Note: the PDK is modified. The flow below ran on IHP SG13G2 with a modified .lib file, in which the cells' delays, pin capacitances and power were randomly rescaled. The results are therefore not those of the original IHP SG13G2. The other PDK files (.lef, .gds, wire RC) are unchanged.

--- config.mk ---
export PLATFORM = ihp-sg13g2
export DESIGN_NAME = regfile_mp
export DESIGN_NICKNAME = d
export VERILOG_FILES = /design/src/rtl/regfile_pkg.sv /design/src/rtl/regfile_scoreboard.sv /design/src/rtl/regfile_mp.sv
export SDC_FILE = /design/constraint.sdc
export NUM_CORES = 2
export LEC_CHECK = 0
export ABC_CLOCK_PERIOD_IN_PS = 4200
export BUFFER_PORTS_ARGS = -buffer_cell sg13g2_buf_4
export CAP_MARGIN = 30
export CORE_UTILIZATION = 60
export DETAILED_ROUTE_END_ITERATION = 8
export LIB_FILES = /design/modified/sg13g2_stdcell_typ_1p20V_25C.lib
export PLACE_DENSITY = 0.8
export SYNTH_ARGS = -nofsm -noshare
export SYNTH_HDL_FRONTEND = slang
export SYNTH_SLANG_ARGS = --single-unit
--- constraint.sdc ---
create_clock -name clk -period 4.2 [get_ports clk]
set_input_delay 0.63 -clock clk [delete_from_list [all_inputs] [get_ports clk]]
set_output_delay 0.63 -clock clk [all_outputs]
set_load 0.02 [all_outputs]
--- src/rtl/regfile_pkg.sv ---
// Shared types and helpers for the multi-port integer register file.
package regfile_pkg;

  localparam int DEF_XLEN  = 32;
  localparam int DEF_NREGS = 32;
  localparam int ZERO_IDX  = 0;

  // Index width for a register count; never narrower than one bit.
  function automatic int idx_width(input int nregs);
    return (nregs <= 2) ? 1 : $clog2(nregs);
  endfunction

  localparam int DEF_AW = idx_width(DEF_NREGS);

  typedef logic [DEF_AW-1:0]   reg_idx_t;
  typedef logic [DEF_XLEN-1:0] xlen_t;

endpackage

--- src/rtl/regfile_scoreboard.sv ---
// Pending-write scoreboard: one bit per register, set on issue, cleared on writeback.
module regfile_scoreboard
  import regfile_pkg::*;
#(
  parameter int NREGS    = 32,
  parameter int NRD      = 2,
  parameter int AW       = 5,
  parameter int BYPASS   = 1,
  parameter int ZERO_REG = 1
) (
  input  logic              clk,
  input  logic              reset_n,
  input  logic              wr_en,
  input  logic [AW-1:0]     wr_index,
  input  logic              issue_en,
  input  logic [AW-1:0]     issue_index,
  input  logic [NRD-1:0]    rd_en,
  input  logic [NRD*AW-1:0] rd_index,
  output logic [NRD-1:0]    busy,
  output logic              pend_any
);

  logic [NREGS-1:0] pend_q, pend_d;
  logic             pend_any_q, pend_any_d;

  // Issue is applied after the clear so a new producer supersedes the old one.
  always_comb begin
    pend_d = pend_q;
    if (wr_en)
      pend_d[wr_index] = 1'b0;
    if (issue_en)
      pend_d[issue_index] = 1'b1;
    if (ZERO_REG != 0)
      pend_d[ZERO_IDX] = 1'b0;
    pend_any_d = |pend_d;
  end

  always_ff @(posedge clk or negedge reset_n) begin
    if (!reset_n) begin
      pend_q     <= '0;
      pend_any_q <= 1'b0;
    end else begin
      pend_q     <= pend_d;
      pend_any_q <= pend_any_d;
    end
  end

  assign pend_any = pend_any_q;

  for (genvar p = 0; p < NRD; p++) begin : g_busy
    logic [AW-1:0] idx;
    logic          fwd;
    logic          reissue;
    logic          busy_c;

    assign idx = rd_index[p*AW +: AW];

    always_comb begin
      fwd     = (BYPASS != 0) && wr_en && (wr_index == idx)
                && !((ZERO_REG != 0) && (idx == AW'(ZERO_IDX)));
      reissue = issue_en && (issue_index == idx);
      busy_c  = rd_en[p] && pend_q[idx] && !(fwd && !reissue);
    end

    assign busy[p] = busy_c;
  end

endmodule

--- src/rtl/regfile_mp.sv ---
// Parametrised multi-read-port register file with bypass, zero register,
// optional registered read and a pending-write scoreboard.
module regfile_mp
  import regfile_pkg::*;
#(
  parameter int XLEN      = 32,
  parameter int NREGS     = 32,
  parameter int NRD       = 2,
  parameter int SYNC_READ = 0,
  parameter int BYPASS    = 1,
  parameter int ZERO_REG  = 1,
  localparam int AW       = idx_width(NREGS)
) (
  input  logic                clk,
  input  logic                reset_n,
  input  logic                wr_en,
  input  logic [AW-1:0]       wr_index,
  input  logic [XLEN-1:0]     wr_data,
  input  logic                issue_en,
  input  logic [AW-1:0]       issue_index,
  input  logic [NRD-1:0]      rd_en,
  input  logic [NRD*AW-1:0]   rd_index,
  output logic [NRD*XLEN-1:0] rd_data,
  output logic [NRD-1:0]      rd_valid,
  output logic [NRD-1:0]      rd_busy,
  output logic                pend_any
);

  logic [XLEN-1:0]     mem_q [NREGS];
  logic [XLEN-1:0]     mem_d [NREGS];
  logic                wr_ok;
  logic [NRD*XLEN-1:0] rd_val_c;
  logic [NRD-1:0]      busy_c;

  assign wr_ok = wr_en && !((ZERO_REG != 0) && (wr_index == AW'(ZERO_IDX)));

  always_comb begin
    mem_d = mem_q;
    if (wr_ok)
      mem_d[wr_index] = wr_data;
  end

  always_ff @(posedge clk or negedge reset_n) begin
    if (!reset_n) begin
      for (int i = 0; i < NREGS; i++)
        mem_q[i] <= '0;
    end else begin
      mem_q <= mem_d;
    end
  end

  regfile_scoreboard #(
    .NREGS    (NREGS),
    .NRD      (NRD),
    .AW       (AW),
    .BYPASS   (BYPASS),
    .ZERO_REG (ZERO_REG)
  ) u_scoreboard (
    .clk         (clk),
    .reset_n     (reset_n),
    .wr_en       (wr_en),
    .wr_index    (wr_index),
    .issue_en    (issue_en),
    .issue_index (issue_index),
    .rd_en       (rd_en),
    .rd_index    (rd_index),
    .busy        (busy_c),
    .pend_any    (pend_any)
  );

  for (genvar p = 0; p < NRD; p++) begin : g_rd
    logic [AW-1:0]   idx;
    logic            hit;
    logic [XLEN-1:0] val;

    assign idx = rd_index[p*AW +: AW];

    always_comb begin
      hit = (BYPASS != 0) && wr_en && (wr_index == idx)
            && !((ZERO_REG != 0) && (idx == AW'(ZERO_IDX)));
      val = '0;
      if (!rd_en[p])
        val = '0;
      else if ((ZERO_REG != 0) && (idx == AW'(ZERO_IDX)))
        val = '0;
      else if (hit)
        val = wr_data;
      else
        val = mem_q[idx];
    end

    assign rd_val_c[p*XLEN +: XLEN] = val;
  end

  if (SYNC_READ != 0) begin : g_sync
    logic [NRD*XLEN-1:0] rd_data_q, rd_data_d;
    logic [NRD-1:0]      rd_valid_q, rd_valid_d;
    logic [NRD-1:0]      rd_busy_q, rd_busy_d;

    // Disabled ports already carry zero data and zero busy from the read stage.
    always_comb begin
      rd_data_d  = rd_val_c;
      rd_valid_d = rd_en;
      rd_busy_d  = busy_c;
    end

    always_ff @(posedge clk or negedge reset_n) begin
      if (!reset_n) begin
        rd_data_q  <= '0;
        rd_valid_q <= '0;
        rd_busy_q  <= '0;
      end else begin
        rd_data_q  <= rd_data_d;
        rd_valid_q <= rd_valid_d;
        rd_busy_q  <= rd_busy_d;
      end
    end

    assign rd_data  = rd_data_q;
    assign rd_valid = rd_valid_q;
    assign rd_busy  = rd_busy_q;
  end else begin : g_comb
    assign rd_data  = rd_val_c;
    assign rd_valid = rd_en;
    assign rd_busy  = busy_c;
  end

endmodule

--- ihp-sg13g2_excerpts/config.mk ---
# Excerpt of ihp-sg13g2/config.mk
# A value set with ?= is a default, which the design's own settings replace.
export DONT_USE_CELLS += \
sg13g2_lgcp_1 \
sg13g2_sighold \
sg13g2_slgcp_1 \
sg13g2_dfrbp_2
export CORE_MARGIN ?= 17.5
export PLACE_DENSITY ?= 0.65
export MIN_ROUTING_LAYER    ?= Metal2
export MAX_ROUTING_LAYER    ?= Metal5
--- ihp-sg13g2_excerpts/tech.lef ---
# Excerpt of ihp-sg13g2/lef/sg13g2_tech.lef
LAYER Metal2
  TYPE ROUTING ;
  DIRECTION VERTICAL ;
  PITCH 0.48 ;
  WIDTH 0.20 ;
END Metal2
LAYER Metal3
  TYPE ROUTING ;
  DIRECTION HORIZONTAL ;
  PITCH 0.42 ;
  WIDTH 0.20 ;
END Metal3
LAYER Metal4
  TYPE ROUTING ;
  DIRECTION VERTICAL ;
  PITCH 0.48 ;
  WIDTH 0.20 ;
END Metal4
LAYER Metal5
  TYPE ROUTING ;
  DIRECTION HORIZONTAL ;
  PITCH 0.42 ;
  WIDTH 0.20 ;
END Metal5
# Excerpt of ihp-sg13g2/lef/sg13g2_stdcell.lef
SITE CoreSite
  CLASS CORE ;
  SIZE 0.48 BY 3.78 ;
END CoreSite
--- ihp-sg13g2_excerpts/setRC.tcl ---
# Excerpt of ihp-sg13g2/setRC.tcl
# kohm/um and pF/um, for estimates until the routed wires are extracted.
set_layer_rc -layer Metal2 -resistance 2.53519E-03 -capacitance 1.69121E-04
set_layer_rc -layer Metal3 -resistance 1.54329E-03 -capacitance 1.82832E-04
set_layer_rc -layer Metal4 -resistance 6.31424E-04 -capacitance 1.66454E-04
set_layer_rc -layer Metal5 -resistance 6.84051E-04 -capacitance 8.57431E-05
set_wire_rc -signal -resistance 2.07259E-03 -capacitance 1.73072E-04
set_wire_rc -clock -resistance 2.48603E-03 -capacitance 1.44812E-04
--- ihp-sg13g2_excerpts/modified/cells.lib ---
/* modified .lib: these are not the original PDK's values */
/* Excerpt of the modified library that the flow read. Cells: for some kinds of gate, the type with
   the most total area after synthesis. It also covers part of the worst setup path after layout.
   Some of that path's arcs have their delay table, with only the index points near the path's slews
   and loads. Where several tables fit an arc's edges, the slowest sets its delay; tables that set
   no delay on this path are left out. The other tables are samples, cut to their first index
   points. Everything else is left out. */
/* /design/modified/sg13g2_stdcell_typ_1p20V_25C.lib (modified) */
library (sg13g2_stdcell_typ_1p20V_25C) {
  delay_model : table_lookup;
  capacitive_load_unit (1,pf);
  leakage_power_unit : "1pW";
  time_unit : "1ns";
  voltage_unit : "1V";
  nom_voltage : 1.2;
  power_lut_template (POWER_7x7ds1) {
    variable_1 : input_transition_time;
    variable_2 : total_output_net_capacitance;
  }
  lu_table_template (TIMING_DELAY_7x7ds1) {
    variable_1 : input_net_transition;
    variable_2 : total_output_net_capacitance;
  }
  power_lut_template (passive_POWER_7x1ds1) {
    variable_1 : input_transition_time;
  }
  cell (sg13g2_a221oi_1) {
    area : 14.5152;
    pin (Y) {
      direction : "output";
      function : "!((A1*A2)+(B1*B2)+C1)";
      max_capacitance : 0.3;
      timing () {
        related_pin : "B1";
        timing_sense : negative_unate;
        timing_type : combinational;
        when : "(A1 * !A2 * B2 * !C1)";
        cell_rise (TIMING_DELAY_7x7ds1) {
          index_1 ("0.174, 0.3294");
          index_2 ("0.001, 0.0234");
          values ( \
            "0.15716, 0.390628", \
            "0.188631, 0.446531" \
          );
        }
      }
    }
    pin (A1) {
      direction : "input";
      capacitance : 0.00406417;
    }
    pin (A2) {
      direction : "input";
      capacitance : 0.00411338;
    }
    pin (B1) {
      direction : "input";
      capacitance : 0.00400661;
    }
    pin (B2) {
      direction : "input";
      capacitance : 0.00413821;
    }
    pin (C1) {
      direction : "input";
      capacitance : 0.00391258;
    }
  }
  cell (sg13g2_a22oi_1) {
    area : 10.8486;
    cell_leakage_power : 163.861;
    pin (Y) {
      direction : "output";
      function : "!((A1*A2)+(B1*B2))";
      max_capacitance : 0.3;
    }
    pin (A1) {
      direction : "input";
      capacitance : 0.00425195;
    }
    pin (A2) {
      direction : "input";
      capacitance : 0.0042411;
    }
    pin (B1) {
      direction : "input";
      capacitance : 0.00416188;
    }
    pin (B2) {
      direction : "input";
      capacitance : 0.00413108;
    }
  }
  cell (sg13g2_and2_1) {
    area : 9.072;
    cell_leakage_power : 228.433;
    pin (X) {
      direction : "output";
      function : "(A*B)";
      max_capacitance : 0.3;
      timing () {
        related_pin : "A";
        timing_sense : positive_unate;
        timing_type : combinational;
        cell_rise (TIMING_DELAY_7x7ds1) {
          index_1 ("0.0186, 0.0966, 0.174");
          index_2 ("0.001, 0.0234, 0.039");
          values ( \
            "0.0669605, 0.136433, 0.180573", \
            "0.0994721, 0.169927, 0.213991", \
            "0.120807, 0.192097, 0.236388" \
          );
        }
      }
    }
    pin (A) {
      direction : "input";
      capacitance : 0.00294937;
    }
    pin (B) {
      direction : "input";
      capacitance : 0.0029419;
    }
  }
  cell (sg13g2_buf_4) {
    area : 14.5152;
    pin (X) {
      direction : "output";
      function : "A";
      max_capacitance : 1.2;
      timing () {
        related_pin : "A";
        timing_sense : positive_unate;
        timing_type : combinational;
        cell_rise (TIMING_DELAY_7x7ds1) {
          index_1 ("0.0186, 0.0966, 0.174, 0.3294, 0.6408");
          index_2 ("0.001, 0.0936, 0.156");
          values ( \
            "0.0630678, 0.13036, 0.16954", \
            "0.10018, 0.168525, 0.207501", \
            "0.126441, 0.196987, 0.235813", \
            "0.165554, 0.240876, 0.278719", \
            "0.222854, 0.305819, 0.344587" \
          );
        }
      }
    }
    pin (A) {
      direction : "input";
      capacitance : 0.00422045;
    }
  }
  cell (sg13g2_buf_8) {
    area : 23.5872;
    cell_leakage_power : 1530.84;
    pin (X) {
      direction : "output";
      function : "A";
      max_capacitance : 2.4;
      internal_power () {
        related_pin : "A";
        rise_power (POWER_7x7ds1) {
          index_1 ("0.0186, 0.0966, 0.174");
          index_2 ("0.001, 0.1872, 0.312");
          values ( \
            "0.0332154, 0.0370142, 0.0372064", \
            "0.0325611, 0.0351897, 0.0360986", \
            "0.03297, 0.0346396, 0.0348471" \
          );
        }
      }
    }
    pin (A) {
      direction : "input";
      capacitance : 0.00976499;
    }
  }
  cell (sg13g2_dfrbpq_1) {
    area : 48.9888;
    cell_leakage_power : 924.034;
    pin (Q) {
      direction : "output";
      function : "IQ";
      max_capacitance : 0.3;
      timing () {
        related_pin : "CLK";
        timing_sense : non_unate;
        timing_type : rising_edge;
        cell_rise (TIMING_DELAY_7x7ds1) {
          index_1 ("0.0186, 0.0966");
          index_2 ("0.001, 0.0234, 0.039");
          values ( \
            "0.182885, 0.259221, 0.3099", \
            "0.226843, 0.303851, 0.354667" \
          );
        }
      }
    }
    pin (CLK) {
      direction : "input";
      capacitance : 0.00288047;
      internal_power () {
        rise_power (passive_POWER_7x1ds1) {
          index_1 ("0.0186, 0.0966, 0.174");
          values ( \
            "0.0124829, 0.0120464, 0.0120762" \
          );
        }
      }
    }
    pin (D) {
      direction : "input";
      capacitance : 0.0014764;
    }
    pin (RESET_B) {
      direction : "input";
      capacitance : 0.00529013;
    }
    ff (IQ,IQN) {
      clear : "RESET_B'";
      clocked_on : "CLK";
      next_state : "D";
    }
  }
  cell (sg13g2_inv_1) {
    area : 5.4432;
    cell_leakage_power : 157.508;
    pin (Y) {
      direction : "output";
      function : "!(A)";
      max_capacitance : 0.3;
      timing () {
        related_pin : "A";
        timing_sense : negative_unate;
        timing_type : combinational;
        cell_rise (TIMING_DELAY_7x7ds1) {
          index_1 ("0.0186, 0.0966, 0.174");
          index_2 ("0.001, 0.0234");
          values ( \
            "0.0197421, 0.081501", \
            "0.0382401, 0.122284", \
            "0.0474809, 0.154589" \
          );
        }
      }
    }
    pin (A) {
      direction : "input";
      capacitance : 0.00341227;
    }
  }
  cell (sg13g2_mux2_1) {
    area : 18.144;
    cell_leakage_power : 477.898;
    pin (X) {
      direction : "output";
      function : "(!S*A0)+(S*A1)";
      max_capacitance : 0.3;
      internal_power () {
        related_pin : "S";
        rise_power (POWER_7x7ds1) {
          index_1 ("0.0186, 0.0966, 0.174");
          index_2 ("0.001, 0.0234");
          values ( \
            "0.0105291, 0.0109705", \
            "0.0104231, 0.0108422", \
            "0.0103869, 0.0107239" \
          );
        }
      }
    }
    pin (A0) {
      direction : "input";
      capacitance : 0.00311422;
    }
    pin (A1) {
      direction : "input";
      capacitance : 0.00323076;
    }
    pin (S) {
      direction : "input";
      capacitance : 0.00565635;
    }
  }
  cell (sg13g2_mux4_1) {
    area : 38.1024;
    pin (X) {
      direction : "output";
      function : "(A0*(!S0*!S1))+(A1*(S0*!S1))+(A2*(!S0*S1))+(A3*(S0*S1))";
      max_capacitance : 0.3;
      timing () {
        related_pin : "S0";
        timing_sense : positive_unate;
        timing_type : combinational;
        when : "(!A2 * A3 * S1)";
        cell_rise (TIMING_DELAY_7x7ds1) {
          index_1 ("0.0966, 0.174, 0.3294");
          index_2 ("0.001, 0.0234");
          values ( \
            "0.207791, 0.313803", \
            "0.245709, 0.35381", \
            "0.302509, 0.415808" \
          );
        }
      }
    }
    pin (A0) {
      direction : "input";
      capacitance : 0.00311629;
    }
    pin (A1) {
      direction : "input";
      capacitance : 0.00309091;
    }
    pin (A2) {
      direction : "input";
      capacitance : 0.00311478;
    }
    pin (A3) {
      direction : "input";
      capacitance : 0.00318395;
    }
    pin (S0) {
      direction : "input";
      capacitance : 0.00923863;
    }
    pin (S1) {
      direction : "input";
      capacitance : 0.00562022;
    }
  }
  cell (sg13g2_nand2_1) {
    area : 7.2576;
    cell_leakage_power : 99.1196;
    pin (Y) {
      direction : "output";
      function : "!(A*B)";
      max_capacitance : 0.3;
    }
    pin (A) {
      direction : "input";
      capacitance : 0.00305909;
    }
    pin (B) {
      direction : "input";
      capacitance : 0.00315681;
    }
  }
  cell (sg13g2_nand2b_1) {
    area : 9.072;
    pin (Y) {
      direction : "output";
      function : "!(!A_N*B)";
      max_capacitance : 0.3;
      timing () {
        related_pin : "A_N";
        timing_sense : positive_unate;
        timing_type : combinational;
        cell_rise (TIMING_DELAY_7x7ds1) {
          index_1 ("0.0186, 0.0966");
          index_2 ("0.001, 0.0234, 0.039");
          values ( \
            "0.0614661, 0.138724, 0.190079", \
            "0.10082, 0.178752, 0.230328" \
          );
        }
      }
    }
    pin (A_N) {
      direction : "input";
      capacitance : 0.00237671;
    }
    pin (B) {
      direction : "input";
      capacitance : 0.00320689;
    }
  }
  cell (sg13g2_nor2_1) {
    area : 7.2576;
    cell_leakage_power : 116.093;
    pin (Y) {
      direction : "output";
      function : "!(A+B)";
      max_capacitance : 0.3;
      timing () {
        related_pin : "A";
        timing_sense : negative_unate;
        timing_type : combinational;
        cell_rise (TIMING_DELAY_7x7ds1) {
          index_1 ("0.0186, 0.0966, 0.174");
          index_2 ("0.001, 0.0234, 0.039");
          values ( \
            "0.0461427, 0.190209, 0.288966", \
            "0.0721717, 0.224444, 0.323533", \
            "0.0863148, 0.254316, 0.354669" \
          );
        }
      }
    }
    pin (A) {
      direction : "input";
      capacitance : 0.00310149;
    }
    pin (B) {
      direction : "input";
      capacitance : 0.00297744;
    }
  }
  cell (sg13g2_o21ai_1) {
    area : 9.072;
    cell_leakage_power : 176.03;
    pin (Y) {
      direction : "output";
      function : "!((A1+A2)*B1)";
      max_capacitance : 0.3;
      timing () {
        related_pin : "B1";
        timing_sense : negative_unate;
        timing_type : combinational;
        when : "(!A1 * A2)";
        cell_fall (TIMING_DELAY_7x7ds1) {
          index_1 ("0.0186, 0.0966, 0.174, 0.3294, 0.6408, 1.263");
          index_2 ("0.001, 0.0234");
          values ( \
            "0.0457987, 0.188132", \
            "0.0769781, 0.247358", \
            "0.0935347, 0.297987", \
            "0.114718, 0.376059", \
            "0.142039, 0.488664", \
            "0.174851, 0.643518" \
          );
        }
      }
    }
    pin (A1) {
      direction : "input";
      capacitance : 0.00343898;
    }
    pin (A2) {
      direction : "input";
      capacitance : 0.00340741;
    }
    pin (B1) {
      direction : "input";
      capacitance : 0.00327382;
    }
  }
  cell (sg13g2_or3_1) {
    area : 12.7008;
    cell_leakage_power : 151.185;
    pin (X) {
      direction : "output";
      function : "(A+B+C)";
      max_capacitance : 0.3;
      timing () {
        related_pin : "A";
        timing_sense : positive_unate;
        timing_type : combinational;
        cell_rise (TIMING_DELAY_7x7ds1) {
          index_1 ("0.0186, 0.0966");
          index_2 ("0.001, 0.0234, 0.039");
          values ( \
            "0.0813411, 0.166568, 0.221643", \
            "0.132857, 0.218581, 0.273605" \
          );
        }
      }
    }
    pin (A) {
      direction : "input";
      capacitance : 0.00282771;
    }
    pin (B) {
      direction : "input";
      capacitance : 0.00275512;
    }
    pin (C) {
      direction : "input";
      capacitance : 0.00261936;
    }
  }
  cell (sg13g2_xnor2_1) {
    area : 14.5152;
    cell_leakage_power : 473.284;
    pin (Y) {
      direction : "output";
      function : "!(A^B)";
      max_capacitance : 0.3;
      timing () {
        related_pin : "A";
        timing_sense : non_unate;
        timing_type : combinational;
        cell_rise (TIMING_DELAY_7x7ds1) {
          index_1 ("0.0186, 0.0966, 0.174");
          index_2 ("0.001, 0.0234, 0.039");
          values ( \
            "0.0630995, 0.216241, 0.320563", \
            "0.0950478, 0.253556, 0.3583", \
            "0.114895, 0.285786, 0.391434" \
          );
        }
      }
    }
    pin (A) {
      direction : "input";
      capacitance : 0.00646506;
    }
    pin (B) {
      direction : "input";
      capacitance : 0.00585156;
    }
  }
}
The following results are with the modified .lib, not the original.
**Word-level counts from Yosys, hierarchy flattened**

Cells that the tools add are included.

- Register bits: 1056
- Input bits: 58
- Output and inout port bits: 69
- Word-level logic and storage cells: 106

- Order comparisons: 10
- Equal/unequal tests: 4
- Muxes and demuxes: 25
- Bitwise operators: 6
- Reduce and logical (&&, ||, !) cells: 27

Operators by type and width:

| kind | number |
|---|---|
| 1024-bit bitwise mux | 1 |
| 32-bit 2-to-1 mux | 13 |
| 32-bit binary-select mux with 5-bit select | 2 |
| 32-bit demux with 5-bit select | 1 |
| 32-bit bitwise AND | 1 |
| 32-bit NOT | 1 |
| 32-bit bitwise OR | 1 |
| 31-bit OR reduction | 1 |
| 5-bit by 6-bit less-than comparator with 1-bit output, second input constant | 4 |
| 5-bit == test | 4 |
| 6-bit greater-or-equal comparator, second input constant | 3 |
| 5-bit NOT with 6-bit output | 3 |
| 1-bit logical AND | 16 |
| 5-bit logical NOT | 3 |
| 1-bit binary-select mux with 5-bit select | 2 |
| 1-bit demux with 5-bit select | 2 |
| 5-bit by 1-bit greater-or-equal comparator with 1-bit output, second input constant | 2 |
| 1-bit logical NOT | 7 |
| 6-bit by 1-bit less-than comparator with 1-bit output, second input constant | 1 |
| 1-bit 2-to-1 mux | 4 |

**Depth between registers and ports, before layout**

- Word-level depth: 10
- Depth in mapped cells: 11
- Mapped depth without buffers: 6

**Hierarchy**

A second synthesis with hierarchy kept.

- Cells, all modules: 4401
- Area, all modules: 104334.0 um^2

Modules (own cells, without submodules):

| module | times used | cells each | area an instance (um^2) | seq. area each (um^2) |
|---|---|---|---|---|
| regfile_mp | 1 | 4132 | 99976.6 | 48596.9 |
| regfile_scoreboard | 1 | 269 | 4357.5 | 1567.6 |

**Worst setup path before layout**

OpenSTA, ideal clock, no wires.

- Path kind: input-to-output
- Start point: input port rd_index[7]
- End point: output port rd_data[43]
- Arrival: 1.866 ns
- Required time: 3.570 ns
- Setup slack: 1.704 ns
- Stages on the path: 9
- Buffers on the path: 5
- Cell sequence: buf_4 -> buf_8 -> buf_16 -> buf_8 -> buf_8 -> mux4_1 -> mux2_1 -> a221oi_1 -> a21oi_1

- Cells in the longest elaborated chain, start to end: 7
- Elaborated cells between the ends (all ways): 12
- Classes of those cells: eq/ne (1); mux (6); bitwise (1); reduce/logical (4)

Ends and longest elaborated chain:

| element | RTL line | text |
|---|---|---|
| start: declaration | regfile_mp.sv:22 | `input logic [NRD*AW-1:0] rd_index,` |
| 5-bit NOT with 6-bit output (not written as such) | regfile_mp.sv:89 | `val = mem_q[idx];` |
| 32-bit binary-select mux with 5-bit select | regfile_mp.sv:89 |  |
| 32-bit 2-to-1 mux (not written as such) (2 in series) | regfile_mp.sv:89 |  |
| 32-bit 2-to-1 mux | regfile_mp.sv:86 | `else if (hit)` |
| 32-bit 2-to-1 mux (*) | regfile_mp.sv:84 | `else if ((ZERO_REG != 0) && (idx == AW'(ZERO_IDX)))` |
| 32-bit 2-to-1 mux (*) | regfile_mp.sv:82 | `if (!rd_en[p])` |
| end: declaration | regfile_mp.sv:23 | `output logic [NRD*XLEN-1:0] rd_data,` |

Mark *: on every way between the ends. The rest lies on a longest branch, timed or not. The select of a mux whose other input is x is not followed.

**Final worst setup path**

- Start point: input port rd_index[2]
- End point: output port rd_data[2]

The elaborated chain is that of the path after synthesis.

**Cells and area after synthesis, for the excerpt's cell types**

Instances and area:

| cell type | number | area (um^2) |
|---|---|---|
| dfrbpq_1 | 1024 | 50164.5 |
| mux2_1 | 1133 | 20557.2 |
| mux4_1 | 435 | 16574.5 |
| buf_8 | 95 | 2240.8 |
| o21ai_1 | 179 | 1623.9 |
| buf_4 | 99 | 1437.0 |
| a22oi_1 | 113 | 1225.9 |
| a221oi_1 | 76 | 1103.2 |
| nand2_1 | 128 | 929.0 |
| nor2_1 | 121 | 878.2 |
| nand2b_1 | 70 | 635.0 |
| inv_1 | 52 | 283.0 |
| and2_1 | 25 | 226.8 |
| xnor2_1 | 10 | 145.2 |
| or3_1 | 6 | 76.2 |
| other types (23) | 673 | 6072.8 |
| total | 4239 | 104173.1 |

**Cell delays on the worst setup path of the routed design**

Loads are pin plus wire capacitance. Wire resistance can move a delay away from a plain table lookup.

- Path kind: input-to-output
- Input arrival: 0.6300 ns

Arc by arc:

| cell type | arc | edge in and out | input wire delay (ns) | slew at the input (ns) | load (pF) | arc delay (ns) |
|---|---|---|---|---|---|---|
| buf_4 | A to X | rise to rise | 0.0001 | 0.0001 | 0.0792 | 0.1080 |
| buf_1 | A to X | rise to rise | 0.0058 | 0.0842 | 0.0865 | 0.2820 |
| buf_1 | A to X | rise to rise | 0.0030 | 0.3162 | 0.0859 | 0.3315 |
| mux4_1 | S0 to X | rise to rise | 0.0022 | 0.3141 | 0.0035 | 0.3093 |
| nand2b_1 | A_N to Y | rise to rise | 0.0000 | 0.0562 | 0.0041 | 0.0912 |
| o21ai_1 | B1 to Y | rise to fall | 0.0000 | 0.0557 | 0.0154 | 0.1608 |
| a221oi_1 | B1 to Y | fall to rise | 0.0003 | 0.1740 | 0.0201 | 0.3558 |
| o21ai_1 | B1 to Y | rise to fall | 0.0004 | 0.3549 | 0.0052 | 0.1667 |
| o21ai_1 | A1 to Y | fall to rise | 0.0000 | 0.1357 | 0.0307 | 0.4800 |
| buf_4 | A to X | rise to rise | 0.0012 | 0.5147 | 0.0230 | 0.2185 |

- Arrival: 3.1473 ns
- Required time: 3.5700 ns
- Setup slack: 0.4227 ns

The following results are with the modified .lib, not the original.
==> results.toml <==
[run_status]
status = "finished, violations left"
violations = "fanout limit"

[cts]
cts_setup_buffers = 0
tritoncts = "done"
tritoncts_num_sinks = 1024
clk_root_buffer_cell = "sg13g2_buf_16"
number_of_cells_upsized_or_downsized_after_cts = 0
clock_latency_ns = 0.37
cts.path.max_buffers = 4
cts_made_buffers = 177
htree_levels = 5
number_of_hold_buffers_added_after_cts = 0
clk_pin_slew_worst_paths_ns = 0.02

[sta]
final.setup_skew_ns = 0.003434
finalCritPeriodShare_pct = 89.94
setup_tns_ns = 0
timing.final.crit_period_ns = 3.777
hold_viol = 0
fmax_mhz = 264.7
worst_pin_slew_ns = 1.249
maxSlewViolCount = 0
report.final.setup_viol = 0
grt_setup_unrepaired = "false"
worst_slew_margin_rel_pct = 50.21
fanout_violations = 1
postLayoutSetupSlackWorst_ns = 0.4227

[floorplanning]
placement_rows = 109
tap_cells = 0
fp.dieArea_mm2 = 0.2040
die_height_um = 451.7
die_x_extent_um = 451.7
core_area_mm2 = 0.1715
initial_core_util_pct = 60.76
design.portCount = 127

[place]
placement.io_buffers = 126
placed_cells_incl_taps = 4665
finalWeightedCongestion = 0.5573
placement.cell_area_mm2 = 0.1059
hpwlAfterDp_mm = 202.3
dp_worst_setup_slack_ns = 0.5835

[global_route]
antenna_found_initial = 0
grt_first_pass_wirelength_mm = 381.1
grt_start_max_net_pins = 17
first_global_vias = 41250
grt_usage_pct = 16.86
grt.overflow.total = 0

[pwr]
peak_ir_drop_on_the_vdd_network_mv = 8.327
switchingPower_mw = 6.100
intPower_mw = 25.76
power.leakage_nw = 8964
power.switching_fraction_pct = 19.14
seq_power_share_pct = 59.2
p_clk_share_pct = 27.7
pwr-share-comb_pct = 13.1
power-per-cell-area_mw_per_mm2 = 279.8

[yosys]
syn_avg_cell_area_um2 = 24.58
syn_area_mm2 = 0.1042
synthesized_instance_count = 4239
yosysSeqAreaShare_pct = 48.15
postSynthNetCount = 4297
ys_types = 38
ys_warn_count = 1
ys_ff_latch = 1024

[detailed_routing]
drt_iter0_markers = 3967
vias = 41730
route.antenna.remaining_nets = 0
vias_per_cell = 8.618
routed_wl_mm = 273.5
wire_per_inst_um = 56.49
drcViolationCount = 0
detail_route.first_pass.iterations = 7

[setup_path]
crit_path_cell_trace = "buf_4, buf_1, buf_1, mux4_1, nand2b_1, o21ai_1, a221oi_1, o21ai_1, o21ai_1, buf_4"
cp_common_cell = "sg13g2_o21ai_1"
slowest_delay_ns = 0.48
critical_path.slowest_cell = "sg13g2_o21ai_1"
critical_path.startpoint_type = "input pin"
path_max_fanout = 8
worst-setup-path-type = "input pin to primary output"
worst_setup_path_end_kind = "primary output"
critPathArrivalTime_ns = 3.15
crit_family = "compound AO/OA/AOI/OAI gates"
cp.required_ns = 3.57
worstPathBufferInverterCount = 4

[layout]
layout_commonest_cell = "sg13g2_mux2_1"
fin_cells = 4842
filler_cell_count = 7229
antenna_cells_inserted = 0
area.growth.synth_to_final_pct = 9.338
finalNetCount = 4902
commonest_cells_after_routing_fill_and_taps_aside = "1133 x sg13g2_mux2_1, 1024 x sg13g2_dfrbpq_1, 756 x sg13g2_buf_1, 435 x sg13g2_mux4_1, 179 x sg13g2_o21ai_1"
multi_input_comb_area_mm2 = 0.04738
layout-drive-gt1-share_pct = 8.406
layout.area.seq_mm2 = 0.05016
postLayoutCellArea_mm2 = 0.1139

[job]
cap_viol_max_count = 0

[min_path]
worstHoldPathType = "register to register"
-- worst reg2reg max path, delay by kind of cell (launching register included) --
| family | cells | stage delay, ns |
|---|---|---|
| AOI/OAI and AO/OA | 1 | 0.16 |
| DFF | 1 | 0.23 |
| and+or+nand+nor | 3 | 0.58 |
-- cells by family after synthesis --
logic type | Yosys count | synth area share, %
xor gates and xnor gates | 20 | 0.2787
muxes | 1568 | 35.64
and+or+nand+nor | 597 | 5.007
buffers and inverters | 585 | 6.362
DFF | 1024 | 48.15
AOI/OAI and AO/OA | 445 | 4.552
-- area by class of cell --
cell class / instances / share of cell area (%)
clock buffers: 177 / 7.049
repair buffers: 954 / 7.025
flip-flops and latches: 1024 / 44.04
multi-input cells: 2630 / 41.60
inverters: 57 / 0.2867
-- stage by stage --
stage          hold slack [ns]  total power, mW  utilization, %
6_report                0.3794            31.87           66.43
5_1_grt                 0.4016            32.46           66.43
4_1_cts                 0.3765            31.66           66.43
3_5_place_dp            0.3695            22.96           61.75
3_3_place_gp            0.3612            22.82           61.75
2_1_floorplan           0.3440            21.74               -
-- sequential cells by signal, indices dropped and copies added, names as in the netlist --
register / count
mem_q: 992
u_scoreboard.pend_any: 1
u_scoreboard.pend_q: 31
-- worst paths after layout --
kind	from	to	slack [ns]	cells after the start
setup reg to reg	u_scoreboard.pend_q[6]$_DFF_PN0_	u_scoreboard.pend_any$_DFF_PN0_	3.09	4
setup / recovery	rd_index[2]	rd_data[2]	0.42	10
hold reg to reg	mem_q[867]$_DFFE_PN0P_	mem_q[867]$_DFFE_PN0P_	0.38	2
min in group asynchronous	reset_n	mem_q[134]$_DFFE_PN0P_	0.70	2
hold / removal	mem_q[867]$_DFFE_PN0P_	mem_q[867]$_DFFE_PN0P_	0.38	2
max in group asynchronous	reset_n	mem_q[913]$_DFFE_PN0P_	2.42	7
-- routing by layer --
layer   wire [um]  track usage (%)
Metal5       3154           0.4554
Metal4      23830            1.931
Metal3     125500            28.07
Metal2     121000            37.92
-- power groups by stage --
| stage | clock [mW] | combinational, mW | sequential (mW) |
|---|---|---|---|
| 6_report | 8.83 | 4.19 | 18.9 |
| 3_5_place_dp | 0 | 4.08 | 18.9 |
| 2_1_floorplan | 0 | 3.25 | 18.5 |
| 3_3_place_gp | 0 | 4.01 | 18.8 |
| 4_1_cts | 8.73 | 4.12 | 18.8 |
| 5_1_grt | 9.09 | 4.39 | 19.0 |
-- cell usage after synthesis (all sizes together) --
master     n  area share (%)
a21o      22            0.27
a21oi     55            0.49
a221oi    76             1.1
a22oi    113             1.2
and2      25            0.22
and3       2           0.024
and4       4           0.056
buf      528             6.0
dfrbpq  1024              48
inv       57            0.31
mux2    1133              20
mux4     435              16
nand2    138             1.0
nand2b    70            0.61
nand3     67            0.58
nand3b     3           0.037
nand4     30            0.31
nor2     126            0.90
nor2b     30            0.28
nor3      65            0.58
nor4      24            0.28
o21ai    179             1.6
or2        7           0.061
or3        6           0.073
xnor2     10            0.14
xor2      10            0.14
Power figures use the tool's default switching activity.
